--- src/rtl/porta_pad_coleco_pkg.sv ---
// -----------------------------------------------------------------------------
// porta_pad_coleco_pkg
// Shared constants for the Coleco controller front-end:
//   - bit positions inside one 18-bit pad chain (raw 0 = pressed)
//   - keypad nibble table indexed by key number (0..9, '*', '#')
//   - scan FSM state encoding
// -----------------------------------------------------------------------------
package porta_pad_coleco_pkg;

  localparam int PAD_BITS  = 18;
  localparam int NUM_PADS  = 2;

  localparam int BIT_UP    = 0;
  localparam int BIT_DOWN  = 1;
  localparam int BIT_LEFT  = 2;
  localparam int BIT_RIGHT = 3;
  localparam int BIT_LFIRE = 4;
  localparam int BIT_RFIRE = 5;
  localparam int BIT_KEY0  = 6;
  localparam int BIT_STAR  = 16;
  localparam int BIT_HASH  = 17;

  localparam int NUM_KEYS  = BIT_HASH - BIT_KEY0 + 1;

  // Nibble the Coleco keypad matrix presents for each key, entry k = key k
  // for k=0..9, then '*', then '#'.
  localparam logic [3:0] KEY_NIBBLE [NUM_KEYS] = '{
    4'hA, 4'hD, 4'h7, 4'hC, 4'h2, 4'h3, 4'hE, 4'h5, 4'h1, 4'hB,
    4'h9, 4'h6
  };

  // Gray-coded so every transition of the scan sequence
  // (LOAD->LOW->HIGH->LOW...->HIGH->COMMIT->LOAD) flips a single bit; the
  // chain control lines are decoded straight from these bits.
  typedef enum logic [1:0] {
    ST_LOAD   = 2'b00,
    ST_LOW    = 2'b01,
    ST_HIGH   = 2'b11,
    ST_COMMIT = 2'b10
  } scan_state_e;

endpackage

--- src/rtl/porta_pad_debounce.sv ---
// -----------------------------------------------------------------------------
// porta_pad_debounce
// N-bit vector debouncer. Each bit owns a small counter that advances on
// every enable strobe while the raw bit disagrees with the debounced bit;
// after DEBOUNCE_SCANS consecutive disagreeing strobes the debounced bit
// takes the raw value. Any agreeing strobe clears the counter.
// Ports:
//   clk      system clock
//   rstn     asynchronous active-low reset (debounced bits -> 1, released)
//   en_i     one-cycle update strobe (end of a scan)
//   raw_i    raw sampled vector
//   deb_o    debounced vector
// -----------------------------------------------------------------------------
module porta_pad_debounce #(
  parameter int WIDTH          = 36,
  parameter int DEBOUNCE_SCANS = 3
) (
  input  logic             clk,
  input  logic             rstn,
  input  logic             en_i,
  input  logic [WIDTH-1:0] raw_i,
  output logic [WIDTH-1:0] deb_o
);

  localparam int CW = $clog2(DEBOUNCE_SCANS + 1);

  genvar gi;
  generate
    for (gi = 0; gi < WIDTH; gi++) begin : g_bit
      logic [CW-1:0] cnt_q, cnt_d;
      logic          deb_q, deb_d;

      always_comb begin
        cnt_d = cnt_q;
        deb_d = deb_q;
        if (en_i) begin
          if (raw_i[gi] == deb_q) begin
            cnt_d = '0;
          end else if (cnt_q == CW'(DEBOUNCE_SCANS - 1)) begin
            // this strobe is the DEBOUNCE_SCANS-th disagreement
            deb_d = raw_i[gi];
            cnt_d = '0;
          end else begin
            cnt_d = cnt_q + 1'b1;
          end
        end
      end

      always_ff @(posedge clk or negedge rstn) begin
        if (!rstn) begin
          cnt_q <= '0;
          deb_q <= 1'b1;
        end else begin
          cnt_q <= cnt_d;
          deb_q <= deb_d;
        end
      end

      assign deb_o[gi] = deb_q;
    end
  endgenerate

endmodule

--- src/rtl/porta_pad_coleco.sv ---
// -----------------------------------------------------------------------------
// porta_pad_coleco
// Scans two 74HC165-style button chains, debounces all 36 buttons and
// re-encodes them into active-low Coleco controller lines, selected by the
// joystick/keypad strobes driven back by the glue logic.
// Ports:
//   clk, rstn            clock, asynchronous active-low reset
//   SR_LOADn, SR_CLK     chain parallel-load (active low) and shift clock
//   SR_DATA1, SR_DATA2   serial data from player 1 / player 2 chain
//   C4_ARM, C7_FIRE      keypad / joystick select, active low
//   C1P*, C2P*           player 1 / player 2 Coleco lines, active low
// -----------------------------------------------------------------------------
module porta_pad_coleco
  import porta_pad_coleco_pkg::*;
#(
  parameter int CLK_DIV        = 16,
  parameter int DEBOUNCE_SCANS = 3
) (
  input  logic clk,
  input  logic rstn,
  output logic SR_LOADn,
  output logic SR_CLK,
  input  logic SR_DATA1,
  input  logic SR_DATA2,
  input  logic C4_ARM,
  input  logic C7_FIRE,
  output logic C1P0, C1P1, C1P2, C1P3, C1P5, C1P6,
  output logic C2P0, C2P1, C2P2, C2P3, C2P5, C2P6
);

  localparam int DW = $clog2(CLK_DIV);
  localparam int IW = $clog2(PAD_BITS);

  logic [DW-1:0]       div_q, div_d;
  logic [IW-1:0]       idx_q, idx_d;
  scan_state_e         state_q, state_d;
  logic                run_q, run_d;
  logic [PAD_BITS-1:0] raw1_q, raw1_d, raw2_q, raw2_d;
  logic                tick;
  logic                commit;

  assign tick = (div_q == DW'(CLK_DIV - 1));

  // run_q holds the chain idle for the first tick after reset, so the scan
  // starts cleanly at LOAD on that tick with SR_LOADn high during reset.
  always_comb begin
    div_d   = tick ? '0 : div_q + 1'b1;
    idx_d   = idx_q;
    state_d = state_q;
    run_d   = run_q;
    raw1_d  = raw1_q;
    raw2_d  = raw2_q;
    if (tick) begin
      if (!run_q) begin
        run_d = 1'b1;
      end else begin
        unique case (state_q)
          ST_LOAD: state_d = ST_LOW;
          ST_LOW: begin
            // last clk of the LOW tick: chain output is stable here
            raw1_d[idx_q] = SR_DATA1;
            raw2_d[idx_q] = SR_DATA2;
            state_d       = ST_HIGH;
          end
          ST_HIGH: begin
            if (idx_q == IW'(PAD_BITS - 1)) begin
              idx_d   = '0;
              state_d = ST_COMMIT;
            end else begin
              idx_d   = idx_q + 1'b1;
              state_d = ST_LOW;
            end
          end
          ST_COMMIT: state_d = ST_LOAD;
          default:   state_d = ST_LOAD;
        endcase
      end
    end
  end

  always_ff @(posedge clk or negedge rstn) begin
    if (!rstn) begin
      div_q   <= '0;
      idx_q   <= '0;
      state_q <= ST_LOAD;
      run_q   <= 1'b0;
      raw1_q  <= '1;
      raw2_q  <= '1;
    end else begin
      div_q   <= div_d;
      idx_q   <= idx_d;
      state_q <= state_d;
      run_q   <= run_d;
      raw1_q  <= raw1_d;
      raw2_q  <= raw2_d;
    end
  end

  assign SR_LOADn = !(run_q && (state_q == ST_LOAD));
  assign SR_CLK   = run_q && (state_q == ST_HIGH);
  assign commit   = tick && run_q && (state_q == ST_COMMIT);

  logic [NUM_PADS*PAD_BITS-1:0] deb;

  porta_pad_debounce #(
    .WIDTH          (NUM_PADS * PAD_BITS),
    .DEBOUNCE_SCANS (DEBOUNCE_SCANS)
  ) u_debounce (
    .clk   (clk),
    .rstn  (rstn),
    .en_i  (commit),
    .raw_i ({raw2_q, raw1_q}),
    .deb_o (deb)
  );

  // Mode decode is purely combinational: the CPU reads right after writing
  // the select, so no register may sit in this path. Joystick wins if both
  // selects are low.
  logic joy_mode, key_mode;
  assign joy_mode = !C7_FIRE;
  assign key_mode = C7_FIRE && !C4_ARM;

  // per pad: {P6, P5, P3, P2, P1, P0}
  logic [5:0] pad_out [NUM_PADS];

  genvar gi;
  generate
    for (gi = 0; gi < NUM_PADS; gi++) begin : g_pad
      logic [PAD_BITS-1:0] pad;
      logic [3:0]          nib;

      assign pad = deb[gi*PAD_BITS +: PAD_BITS];

      // scan from the top down so the lowest-index pressed key wins
      always_comb begin
        nib = 4'hF;
        for (int k = NUM_KEYS - 1; k >= 0; k--) begin
          if (!pad[BIT_KEY0 + k]) nib = KEY_NIBBLE[k];
        end
      end

      always_comb begin
        pad_out[gi] = 6'h3F;
        if (joy_mode) begin
          pad_out[gi] = {1'b1, pad[BIT_LFIRE], pad[BIT_RIGHT],
                         pad[BIT_LEFT], pad[BIT_DOWN], pad[BIT_UP]};
        end else if (key_mode) begin
          pad_out[gi] = {1'b1, pad[BIT_RFIRE], nib[1], nib[3], nib[2], nib[0]};
        end
      end
    end
  endgenerate

  assign {C1P6, C1P5, C1P3, C1P2, C1P1, C1P0} = pad_out[0];
  assign {C2P6, C2P5, C2P3, C2P2, C2P1, C2P0} = pad_out[1];

endmodule

--- config.mk ---
export PLATFORM = asap7
export DESIGN_NAME = porta_pad_coleco
export DESIGN_NICKNAME = d
export VERILOG_FILES = /design/src/rtl/porta_pad_coleco_pkg.sv /design/src/rtl/porta_pad_debounce.sv /design/src/rtl/porta_pad_coleco.sv
export SDC_FILE = /design/constraint.sdc
export NUM_CORES = 1
export LEC_CHECK = 0
export ABC_AREA = 1
export BUFFER_PORTS_ARGS = -buffer_cell BUFx2_ASAP7_75t_R
export CAP_MARGIN = 15
export CELL_PAD_IN_SITES_DETAIL_PLACEMENT = 0
export CELL_PAD_IN_SITES_GLOBAL_PLACEMENT = 2
export CORE_MARGIN = 1.5
export CORE_UTILIZATION = 39
export CORNER = TC
export CTS_CLUSTER_SIZE = 12
export DETAILED_ROUTE_END_ITERATION = 8
export PLACE_DENSITY_LB_ADDON = 0.1
export SYNTH_ARGS = -nofsm -noshare
export SYNTH_HDL_FRONTEND = slang
export SYNTH_SLANG_ARGS = --single-unit
--- constraint.sdc ---
# times in ps, capacitances in fF
create_clock -name clk -period 320 [get_ports clk]
set_input_delay 96 -clock clk [delete_from_list [all_inputs] [get_ports clk]]
set_output_delay 96 -clock clk [all_outputs]
set_load 2 [all_outputs]
# Word level (Yosys, flattened, before mapping)
# Index checks and enable logic that the tools add are counted.
[word_totals]
ff_bits = 156
inputBits = 6
out_inout_bits = 14
wordCells = 387
[op_classes]
n_addsub = 38
order_cmp = 2
n_eq_ne = 77
mux = 108
bitwise_logic = 36
reduce_logical = 48
[ops]
columns = ["operator", "n"]
rows = [
  ["$mux 2", 73],
  ["$reduce_and 3->1", 38],
  ["$mux 4", 25],
  ["$eq 2x2->1 const B", 38],
  ["$add 2x1->2 const B", 36],
  ["$bwmux 18", 2],
  ["$eq 1x1->1", 36],
  ["$not 1->1", 36],
  ["$mux 5", 5],
  ["$pmux 2 s4", 1],
  ["$logic_and 1x1->1", 6],
  ["$lt 5x6->1 const B", 1],
  ["$add 5x1->5 const B", 1],
  ["$demux 1 s5", 1],
  ["$eq 5x5->1 const B", 1],
  ["$ge 5x1->1 const B", 1],
  ["$add 4x1->4 const B", 1],
  ["$eq 4x4->1 const B", 1],
  ["$eq 2x1->1 const B", 1],
  ["$logic_not 1->1", 2],
  ["$logic_not 2->1", 1],
  ["$reduce_and 2->1", 1],
  ["$mux 1", 1],
]

# Depth between registers and ports, before layout
# Gate-level depths: netlist (run 1).
[logic_depth]
depth_word = 14
mapped_depth = 9
depth_no_buf = 7

# Hierarchy
# From an unflattened synthesis (run 1), not the netlist that was laid out.
[unflattened]
hier_cells = 1067
area_unflattened_um2 = 152.055
[modules_own_cells]
columns = ["module", "instances", "cells_each", "area_per_inst_um2", "seq_area_each_um2"]
rows = [
  ["porta_pad_debounce", 1, 709, 101.900, 40.941],
  ["porta_pad_coleco", 1, 358, 50.155, 18.196],
]

# Least setup slack after synthesis (run 1)
# Ideal clock, no wire load.
[synth_timing]
kind = "input -> output"
start = "input port C7_FIRE"
end = "output port C1P2"
arrival_time_ps = 232.4
required_ps = 224.0
slack_ps = -8.4
stages = 4
path_buffers = 0
cell_sequence = "INVx1 -> NOR2x1 -> AND3x1 -> AOI21x1"
[synth_between]
elab_chain_len = 3
[synth_lines]
columns = ["item", "line_no", "source"]
rows = [
  ["from (decl)", "porta_pad_coleco.sv:26", "input logic C7_FIRE,"],
  ["$logic_and 1x1->1", "porta_pad_coleco.sv:121", "assign key_mode = C7_FIRE && !C4_ARM;"],
  ["$mux 5", "porta_pad_coleco.sv:147", "end else if (key_mode) begin"],
  ["$mux 5 (*)", "porta_pad_coleco.sv:144", "if (joy_mode) begin"],
  ["to (decl)", "porta_pad_coleco.sv:27", "output logic C1P0, C1P1, C1P2, C1P3, C1P5, C1P6,"],
]
# Every way passes the cells marked *; elsewhere a longest branch is shown, timed or not.

# Worst setup path in the final report (run 1)
[layout_timing]
start = "register u_debounce.g_bit[34].deb_q"
end = "output port C2P0"
[layout_between]
elab_chain_len = 13
[layout_lines]
columns = ["item", "line_no", "source"]
rows = [
  ["from (decl)", "porta_pad_debounce.sv:31", "logic deb_q, deb_d;"],
  ["from (signal assigned)", "porta_pad_debounce.sv:52", "deb_q <= 1'b1;"],
  ["from (signal assigned)", "porta_pad_debounce.sv:55", "deb_q <= deb_d;"],
  ["$mux 4 (11 in series)", "porta_pad_coleco.sv:138", "if (!pad[BIT_KEY0 + k]) nib = KEY_NIBBLE[k];"],
  ["$mux 5", "porta_pad_coleco.sv:147", ""],
  ["$mux 5", "porta_pad_coleco.sv:144", ""],
  ["to (decl)", "porta_pad_coleco.sv:28", "output logic C2P0, C2P1, C2P2, C2P3, C2P5, C2P6"],
]
# Every way passes these cells.

==> results.ini, run 1 <==
[final_layout]
area_growth_pct = 16.0
finalNetCount = 1200
drive_gt1_frac = 0.161
design_area_sq_um = 156
fillers = 1868
antenna_cells = 0

[power]
max-vdd-ir-drop_mv = 3.82
powerDensity_mw_per_mm2 = 6170
power_leakage_nw = 117

[drt]
drc = 0
totalWireLength_microns = 2520
drtAntennaViolNets = 0
num_vias = 8705
wire_per_inst_microns = 1.87
drt_iter0_drc = 136
first_pass_iters = 4
vias_per_cell = 6.48

[critical_path]
crit_type = reg2out
end_kind = output pin
critPathLaunchType = flip-flop
arrival_ps = 280
cp_max_fo = 4
crit_required_ps = 224

[timing]
finalSetupTns_ps = -419
clock.fmax_ghz = 2.66
rsz0062_at_grt = yes
fin_skew_ps = 5.82
setup_viol = 10
layout_min_cycle_time_ps = 376
layout_setup_ws_ps = -56.4
hold_viol_final = 0
slew_violations = 0
worst_pin_slew_ps = 109
finalCritPeriodShare = 1.18
max-slew-margin-rel = 0.660

[global_route]
grt_start_max_net_pins = 65
grtUsagem2 = 0.168
grt_pass1_vias = 7864
grtUsagem3 = 0.135
grt_first_pass_wirelength_microns = 4050
grt_use_m4 = 0.0170
grt_overflow = 0
gr-max-usage-layer = M2
grt.total_usage = 0.0679

[clock_tree]
cts_tree = done
clk_latency_ps = 87
cts_sinks = 156
numCtsBuffers = 17
h-tree-depth = 4
cts.clk_slew.worst_paths_ps = 17
ctsHoldBuffers = 0
ctsRootBufferMaster = BUFx4
cts.path.max_buffers = 2

[floorplan]
core-area_sq_um = 341
die_h_microns = 21.6
num_rows = 68
die_x_microns = 21.6
ios = 20
dieArea_sq_um = 466
initial_utilization = 0.395

[logic_synthesis]
synth_area_per_cell_sq_um = 0.139
synthesis.area_sq_um = 135
postSynthCellCount = 973
synth_cell_type_count = 27
yosys.area.top_type = DFFASRHQNx1
synth_top_area_frac = 0.439
yosys_warnings = 1
ys_seq_area_frac = 0.439
yosys-top-cells-area = DFFASRHQNx1 (44%), NOR2x1 (9.7%), AO21x1 (7.9%), AND3x1 (6.6%), NAND3x1 (6.2%)
synth_seq_cells = 156

[worst_hold_path]
hold_path.class = in2async

[placed_design]
dp_hpwl_microns = 1780
gp_congestion = 0.546
portBuffers = 17
dpl_cell_area_sq_um = 148

[run]
drv_cap = 0

[run_status]
violations = setup timing
outcome = complete, but fails checks

==> area by class of cell <==
class                      count  area, sq um  share of cell area
multi-input combinational    635         65.8               0.421
clock inverter                11         1.01             0.00643
inverter                     141         6.25              0.0400
timing repair buffer          85         9.19              0.0587
sequential                   156         59.1               0.378
tap                          136         3.97              0.0254
clock buffer                  21         4.13              0.0264
tie                          158         6.91              0.0442
==> Yosys cell counts <==
library cell / n
OR3x1: 8
NOR3x1: 8
NAND2x2: 2
AND3x1: 101
BUFx4f: 1
BUFx6f: 4
OAI21x1: 15
NAND3x2: 1
NOR2x2: 3
AND2x2: 14
AOI22x1: 4
BUFx3: 4
BUFx2: 29
AO21x1: 121
NAND3x1: 52
BUFx12f: 2
INVx1: 139
INVx2: 2
NOR2x1: 150
NAND2x1: 57
OA21x2: 5
TIEHIx1: 1
XOR2x2: 42
OR2x2: 4
OAI22x1: 3
AOI21x1: 45
DFFASRHQNx1: 156
==> where the power goes <==
group	internal (W)	switching (W)	leakage, nW	total, W
Sequential	0.000352	0.00000501	23.5	0.000357
Clock	0.000283	0.000243	7.32	0.000526
Combinational	0.0000274	0.0000543	86.6	0.0000819
Total	0.000662	0.000303	117	0.000965
==> layer usage <==
layer	wire, microns	share of wire	vias up
M1	-	-	3401
M2	1120	0.45	5044
M3	1250	0.50	233
M4	112	0.045	27
M5	28	0.011	0
M6	0	0	0
M7	0	0	-
==> worst paths after layout <==
kind	start	end	slack (ps)	cells past startpoint
min in group clk	u_debounce.g_bit[26].cnt_q[1]$_DFFE_PN0P_	u_debounce.g_bit[26].cnt_q[1]$_DFFE_PN0P_	58	1
worst min register to register	u_debounce.g_bit[26].cnt_q[1]$_DFFE_PN0P_	u_debounce.g_bit[26].cnt_q[1]$_DFFE_PN0P_	58	1
max in group asynchronous	rstn	raw1_q[17]$_DFFE_PN1P_	191	2
worst min-delay path	rstn	u_debounce.g_bit[5].cnt_q[0]$_DFFE_PN0P_	13	1
worst max-delay path	u_debounce.g_bit[34].deb_q$_DFFE_PN1P_	C2P0	-56	7
worst max register to register	div_q[0]$_DFF_PN0_	u_debounce.g_bit[26].cnt_q[0]$_DFFE_PN0P_	9	8
==> cell usage in the layout (no fill, tap or decap), types with 4 or more instances in the layout <==
cell type / synthesis / routed
TIEHIx1: 1 / 158
DFFASRHQNx1: 156 / 156
NOR2x1: 150 / 149
INVx1: 139 / 136
AO21x1: 121 / 121
AND3x1: 101 / 101
BUFx3: 4 / 65
NAND2x1: 57 / 57
NAND3x1: 52 / 52
AOI21x1: 45 / 45
XOR2x2: 42 / 42
BUFx10: 0 / 18
OAI21x1: 15 / 15
AND2x2: 14 / 14
BUFx6f: 4 / 9
OR3x1: 8 / 8
NOR3x1: 8 / 8
BUFx2: 29 / 6
OA21x2: 5 / 5
INVx4: 0 / 5
NOR2x2: 3 / 4
INVx2: 2 / 4
OR2x2: 4 / 4
AOI22x1: 4 / 4
==> through the flow <==
stage                     hold WS, ps  power (W)  cells  worst slack (ps)   util
after floorplan                  55.9   0.000421   1130              6.36      -
after global placement           57.5   0.000447   1283            -0.580  0.435
after detailed placement         58.0   0.000447   1283             -1.38  0.435
after CTS                        9.91   0.000979   1337             -63.7  0.456
after global routing             5.84    0.00100   1343             -72.5  0.458
final                            12.9   0.000965   1343             -56.4  0.458
==> worst max-delay path, cell delays in order (launching register included) <==
cell,delay [ps]
DFFASRHQNx1,72
NOR2x1,24
NAND2x1,16
OAI21x1,15
AOI21x1,17
OAI21x1,14
AOI21x1,15
BUFx3,20
==> logic make-up after synthesis <==
logic type | share of synthesized area
simple gates | 0.296
compound gates | 0.142
buf+inv | 0.0733
flops | 0.439
xor+xnor | 0.0500
other cells | 0.000325
==> flip-flops by register name, summed over array words and instances (netlist names) <==
signal                  cells
u_debounce.g_bit.cnt_q     72
u_debounce.g_bit.deb_q     36
raw1_q                     18
raw2_q                     18
idx_q                       5
div_q                       4
state_q                     2
run_q                       1
==> what timing repair did <==
item,in CTS,in global routing
resized for setup,14,1
gates cloned,0,1
endpoints found under the setup margin,12,49
pin swaps,13,8
setup buffers,23,5
No activity file was read; power rests on OpenSTA's default activity.
==> inputs of run 2 (changes only) <==
==> constraint.sdc (replaced) <==
# times in ps, capacitances in fF
create_clock -name clk -period 320 [get_ports clk]
set_input_delay 32 -clock clk [delete_from_list [all_inputs] [get_ports clk]]
set_output_delay 32 -clock clk [all_outputs]
set_load 2 [all_outputs]
==> run 2 against run 1 <==
  * The run now ends clean
  * Die area did not move
  * Register-to-register slack got worse by 2 ps
  * Count of clock-buffer cells in the layout increased by 3
  * Hold slack better by 3.0 ps
  * Sequential share of layout area grew 0.60 points
  * Wire length increased by 1.6%
  * Maximum frequency grew 20%
  * Flip-flop and latch count stayed put
  * Core utilization down 0.71 points
  * Total power increased by 1.8%
  * Design area is 1.6% lower
  * Largest power group unchanged
  * Clock skew rose by 0.34 ps
==> results.ini, run 2 (synthesis results as in run 1) <==
[run_status]
outcome = finished clean

[timing]
max-slew-margin-rel = 0.455  ; -0.206
slew_violations = 0  ; unchanged
layout_setup_ws_ps = 5.51  ; +61.9 ps
fin_skew_ps = 6.16  ; +0.339 ps
layout_min_cycle_time_ps = 314  ; -61.9 ps
finalSetupTns_ps = 0  ; +419 ps
whs_ps = 15.9  ; +2.96 ps
clock.fmax_ghz = 3.18  ; +20%
rsz0062_at_grt = yes
hold_viol_final = 0  ; unchanged
finalCritPeriodShare = 0.983  ; -0.194
worst_pin_slew_ps = 175  ; +65.8 ps
setup_viol = 0  ; -10

[clock_tree]
cts.clk_slew.worst_paths_ps = 17  ; about the same
numCtsBuffers = 17  ; unchanged
cts_tree = done
clk_latency_ps = 86  ; about the same
h-tree-depth = 4  ; unchanged
ctsRootBufferMaster = BUFx4
cts_sinks = 156  ; unchanged
cts.path.max_buffers = 2  ; unchanged

[floorplan]
core-area_sq_um = 341  ; unchanged
dieArea_sq_um = 466  ; unchanged
die_x_microns = 21.6  ; unchanged
initial_utilization = 0.395  ; unchanged
num_rows = 68  ; unchanged
die_h_microns = 21.6  ; unchanged
ios = 20  ; unchanged

[drt]
wire_per_inst_microns = 1.92  ; +2.6%
totalWireLength_microns = 2560  ; +1.6%
num_vias = 8687  ; -0.21%
first_pass_iters = 4  ; unchanged
drc = 0  ; unchanged
vias_per_cell = 6.54  ; +0.84%
drt_iter0_drc = 161  ; +18%
drtAntennaViolNets = 0  ; unchanged

[critical_path]
end_kind = output pin
path_buf_inv = 1  ; unchanged
startpoint = u_debounce.g_bit[26].deb_q$_DFFE_PN1P_
critical_path_depth = 5  ; -2
crit_path_end = C2P0
r2r_end = u_debounce.g_bit[22].deb_q$_DFFE_PN1P_
critPathLaunchType = flip-flop
crit_type = reg2out
worstReg2RegStart = div_q[2]$_DFF_PN0_
crit_top_cell = AOI21x1
rrSetupSlack_ps = 7  ; -2 ps
slowest_delay_ps = 85  ; +13 ps
crit_family = flip-flops
crit_required_ps = 288  ; +64 ps
rr_worst_depth = 8  ; unchanged
arrival_ps = 282  ; +2 ps
cp_max_fo = 7  ; +3
slowest_stage = DFFASRHQNx1
crit_path_cell_trace = OR3x1 -> AOI21x1 -> OAI21x1 -> AOI21x1 -> BUFx3

[placed_design]
place_ws_ps = 6.46  ; +7.84 ps
dp_cells = 1272  ; -0.86%
portBuffers = 17  ; unchanged
gp_congestion = 0.546  ; about the same
dp_hpwl_microns = 1780  ; -0.10%

[power]
p_sw_frac = 0.297  ; -0.0167
seqPwrFrac = 0.364  ; -0.006
power_leakage_nw = 110  ; -6.0%
combPwrFrac = 0.083  ; -0.002
internal_power_w = 0.000690  ; +4.2%
pwr-share-clk = 0.553  ; +0.008
power_switching_w = 0.000292  ; -3.6%
max-vdd-ir-drop_mv = 3.39  ; -11%
powerDensity_mw_per_mm2 = 6380  ; +3.4%

[global_route]
grt_pass1_vias = 7808  ; -0.71%
grtUsagem3 = 0.138  ; +0.00316
grt_start_max_net_pins = 54  ; -17%
grt_first_pass_wirelength_microns = 4040  ; about the same
grt_use_m4 = 0.0181  ; +0.00109
grtUsagem2 = 0.168  ; about the same
grt.total_usage = 0.0689  ; +0.000930
gr-max-usage-layer = M2
grt_overflow = 0  ; unchanged

[final_layout]
layout_commonest_cell = TIEHIx1
reg_top3 = u_debounce.g_bit.cnt_q x72, u_debounce.g_bit.deb_q x36
largest_register_ffs = 72  ; unchanged
fillers = 1857  ; -0.59%
max_flop_register = u_debounce.g_bit.cnt_q
finalNetCount = 1186  ; -1.2%
drive_gt1_frac = 0.148  ; -0.0132
antenna_cells = 0  ; unchanged
utilization = 0.451  ; -0.00714
final_cells = 1329  ; -1.0%
area_growth_pct = 14.2
final_cell_mix = TIEHIx1 (158), DFFASRHQNx1 (156), NOR2x1 (150)

[run]
drv_cap = 0  ; unchanged

[worst_hold_path]
hold_path.class = in2async

[run 2: cell types whose count changed in the layout (fill, tap and decap cells not counted), sizes merged]
cell	change
BUF	-11
INV	-3
[run 2: cell type report]
class / instances / area (sq um) / share of cell area
repair buffers: 71 / 6.68 / 0.0434
flip-flops and latches: 156 / 59.1 / 0.384
multi-input cells: 635 / 65.7 / 0.427
well taps: 136 / 3.97 / 0.0258
clock inverters: 8 / 0.612 / 0.00398
tie cells: 158 / 6.91 / 0.0449
clock buffers: 24 / 4.71 / 0.0306
inverters: 141 / 6.20 / 0.0403
[run 2: stage by stage]
stage | power (W) | cell area, sq um
2_1_floorplan | 0.000420 | 142
3_3_place_gp | 0.000446 | 146
3_5_place_dp | 0.000446 | 146
4_1_cts | 0.000993 | 153
5_1_grt | 0.00102 | 154
6_report | 0.000982 | 154
[run 2: tightest hold or removal path: stages]
cell and delay [ps]:
BUFx2 13, BUFx2 16, BUFx2 16, BUFx5 25, BUFx6f 32
[run 2: power by group through the flow]
stage                     Combinational (W)  Sequential, W  Clock (W)
after floorplan                   0.0000554       0.000365          0
after global routing              0.0000882       0.000357   0.000571
after detailed placement          0.0000801       0.000366          0
final                             0.0000817       0.000357   0.000543
after global placement            0.0000804       0.000366          0
after CTS                         0.0000822       0.000357   0.000553
[run 2: metal layers]
layer,wire length (microns),share of wire
M3,1280,0.50
M6,0,0
M5,30,0.012
M7,0,0
M4,129,0.050
M2,1120,0.44
[run 2: timing repair]
action / in CTS / in global routing
setup buffers: 14 / 5
hold buffers: 6 / 0
pin swaps: 3 / 8
setup endpoints to repair: 8 / 23
endpoints found under the hold margin: 49 / 0
resized for setup: 3 / 7
[run 2: how the worst min path moves through the flow]
stage | to | slack (ps) | depth (start not counted)
finish | u_debounce.g_bit[22].cnt_q[0]$_DFFE_PN0P_ | 16 | 5
global route | u_debounce.g_bit[22].cnt_q[0]$_DFFE_PN0P_ | 12 | 5
detailed placement | u_debounce.g_bit[11].cnt_q[1]$_DFFE_PN0P_ | 47 | 1
CTS | u_debounce.g_bit[23].cnt_q[1]$_DFFE_PN0P_ | 15 | 5
global placement | u_debounce.g_bit[19].cnt_q[0]$_DFFE_PN0P_ | 51 | 1
floorplan | raw1_q[0]$_DFFE_PN1P_ | 5 | 0
==> inputs of run 3 (changes only) <==
Settings changed: CELL_PAD_IN_SITES_DETAIL_PLACEMENT 0 to 1, SKIP_CTS_REPAIR_TIMING set to 1.
==> run 3 against run 2 <==
  * Clock skew increased by 0.45 ps
  * Core utilization up 0.24 points
  * Total power fell by 0.88%
  * Maximum frequency decreased by 1.5%
  * Via count is 0.62% higher
  * Non-clock buffer count rose by 7
  * Combinational power rose by 0.5%
  * Largest power group unchanged
==> results.ini, run 3 (synthesis results as in run 1) <==
[timing]
fin_skew_ps = 6.61  ; +0.450 ps
finalCritPeriodShare = 0.998  ; +0.0150
max-slew-margin-rel = 0.454  ; about the same
hold_viol_final = 0  ; unchanged
whs_ps = 18.2  ; +2.38 ps
layout_min_cycle_time_ps = 319  ; +4.79 ps
clock.fmax_ghz = 3.13  ; -1.5%
worst_pin_slew_ps = 175  ; +0.0334 ps
setup_viol = 0  ; unchanged
slew_violations = 0  ; unchanged
rsz0062_at_grt = yes

[clock_tree]
numCtsBuffers = 17  ; unchanged
cts.clk_slew.worst_paths_ps = 16  ; about the same
cts_sinks = 156  ; unchanged
h-tree-depth = 4  ; unchanged
clk_latency_ps = 87  ; about the same
cts_tree = done
ctsRootBufferMaster = BUFx4
cts.path.max_buffers = 2  ; unchanged

[floorplan]
die_x_microns = 21.6  ; unchanged
initial_utilization = 0.395  ; unchanged
die_h_microns = 21.6  ; unchanged
ios = 20  ; unchanged
dieArea_sq_um = 466  ; unchanged
num_rows = 68  ; unchanged
core-area_sq_um = 341  ; unchanged

[critical_path]
end_kind = output pin
r2r_end = u_debounce.g_bit[12].deb_q$_DFFE_PN1P_
worstReg2RegStart = div_q[0]$_DFF_PN0_
rr_worst_depth = 9  ; +1
arrival_ps = 287  ; +5 ps
rrSetupSlack_ps = 8  ; about the same
crit_required_ps = 288  ; about the same
critPathLaunchType = flip-flop
crit_type = reg2out
crit_path_end = C1P3
startpoint = u_debounce.g_bit[13].deb_q$_DFFE_PN1P_
cp_max_fo = 4  ; -3

[drt]
wire_per_inst_microns = 1.99  ; +3.6%
totalWireLength_microns = 2660  ; +4.2%
drc = 0  ; unchanged
num_vias = 8741  ; +0.62%
m2Wirelength_microns = 1140  ; +2.6%
m4_length_microns = 116  ; -10%
drtAntennaViolNets = 0  ; unchanged
vias_per_cell = 6.54  ; about the same
drt_iter0_drc = 217  ; +35%
first_pass_iters = 4  ; unchanged
m3_length_microns = 1360  ; +6.3%

[final_layout]
max_flop_register = u_debounce.g_bit.cnt_q
finalNetCount = 1193  ; +0.59%
layout_commonest_cell = TIEHIx1
fillers = 2253  ; +21%
drive_gt1_frac = 0.154  ; +0.00664
reg_top3 = u_debounce.g_bit.cnt_q x72, u_debounce.g_bit.deb_q x36
antenna_cells = 0  ; unchanged
final_cell_mix = TIEHIx1 (158), DFFASRHQNx1 (156), NOR2x1 (150)
utilization = 0.454  ; +0.00244
largest_register_ffs = 72  ; unchanged
regArea_sq_um = 59.1  ; unchanged
multi_input_area_sq_um = 65.8  ; about the same
area_growth_pct = 14.8

[power]
powerDensity_mw_per_mm2 = 6290  ; -1.4%
power_leakage_nw = 113  ; +2.0%
max-vdd-ir-drop_mv = 3.38  ; -0.23%

[global_route]
grt_overflow = 0  ; unchanged
grt_start_max_net_pins = 54  ; unchanged
grt_pass1_vias = 8166  ; +4.6%
grt.total_usage = 0.0709  ; +0.00206
grt_first_pass_wirelength_microns = 4200  ; +3.8%

[run_status]
outcome = finished clean

[worst_hold_path]
hold_path.class = in2async

[placed_design]
dp_hpwl_microns = 1870  ; +5.3%
portBuffers = 17  ; unchanged
gp_congestion = 0.546  ; unchanged

[run]
drv_cap = 0  ; unchanged

-- run 3: critical path, stage by stage, from the launching register on --
cell	delay [ps]
DFFASRHQNx1	72
OR2x2	35
AO21x1	26
AOI21x1	17
OAI21x1	13
AOI21x1	16
BUFx3	22
-- run 3: layout make-up --
cell class              count  share of cell area
well taps                 136              0.0256
inverters                 141              0.0401
flip-flops and latches    156               0.382
repair buffers             78              0.0486
clock inverters             8             0.00405
tie cells                 158              0.0447
clock buffers              24              0.0298
multi-input cells         635               0.425
-- run 3: worst min path at each step --
stage	endpoint	startpoint	slack [ps]	depth (start not counted)
global route	u_debounce.g_bit[23].cnt_q[1]$_DFFE_PN0P_	rstn	16	5
floorplan	raw1_q[0]$_DFFE_PN1P_	rstn	5	0
CTS	u_debounce.g_bit[11].cnt_q[1]$_DFFE_PN0P_	rstn	-45	1
finish	u_debounce.g_bit[23].cnt_q[1]$_DFFE_PN0P_	rstn	18	5
detailed placement	u_debounce.g_bit[11].cnt_q[1]$_DFFE_PN0P_	rstn	51	1
global placement	u_debounce.g_bit[19].cnt_q[0]$_DFFE_PN0P_	rstn	51	1
-- run 3: where the power goes --
| part | switching [W] | internal (W) |
|---|---|---|
| sequential | 0.00000495 | 0.000352 |
| combinational | 0.0000555 | 0.0000266 |
| clock | 0.000229 | 0.000304 |
| total | 0.000290 | 0.000683 |
-- run 3: through the flow --
stage	setup slack [ps]	instance area [sq um]	total power, W	std cells	setup TNS, ps
finish	0.724	155	0.000973	1336	0
global route	-16.2	155	0.00101	1336	-91.6
CTS	-16.4	152	0.000983	1304	-85.3
detailed placement	4.34	146	0.000446	1272	0
global placement	14.3	146	0.000446	1272	0
floorplan	23.4	142	0.000420	1130	0
-- run 3: layer usage --
metal  track usage  share of wire  up-vias
M5          0.0171          0.015        0
M7               0              0        -
M4          0.0152          0.044       43
M2           0.166           0.43     5095
M1               -              -     3387
M6               0              0        0
M3           0.147           0.51      216
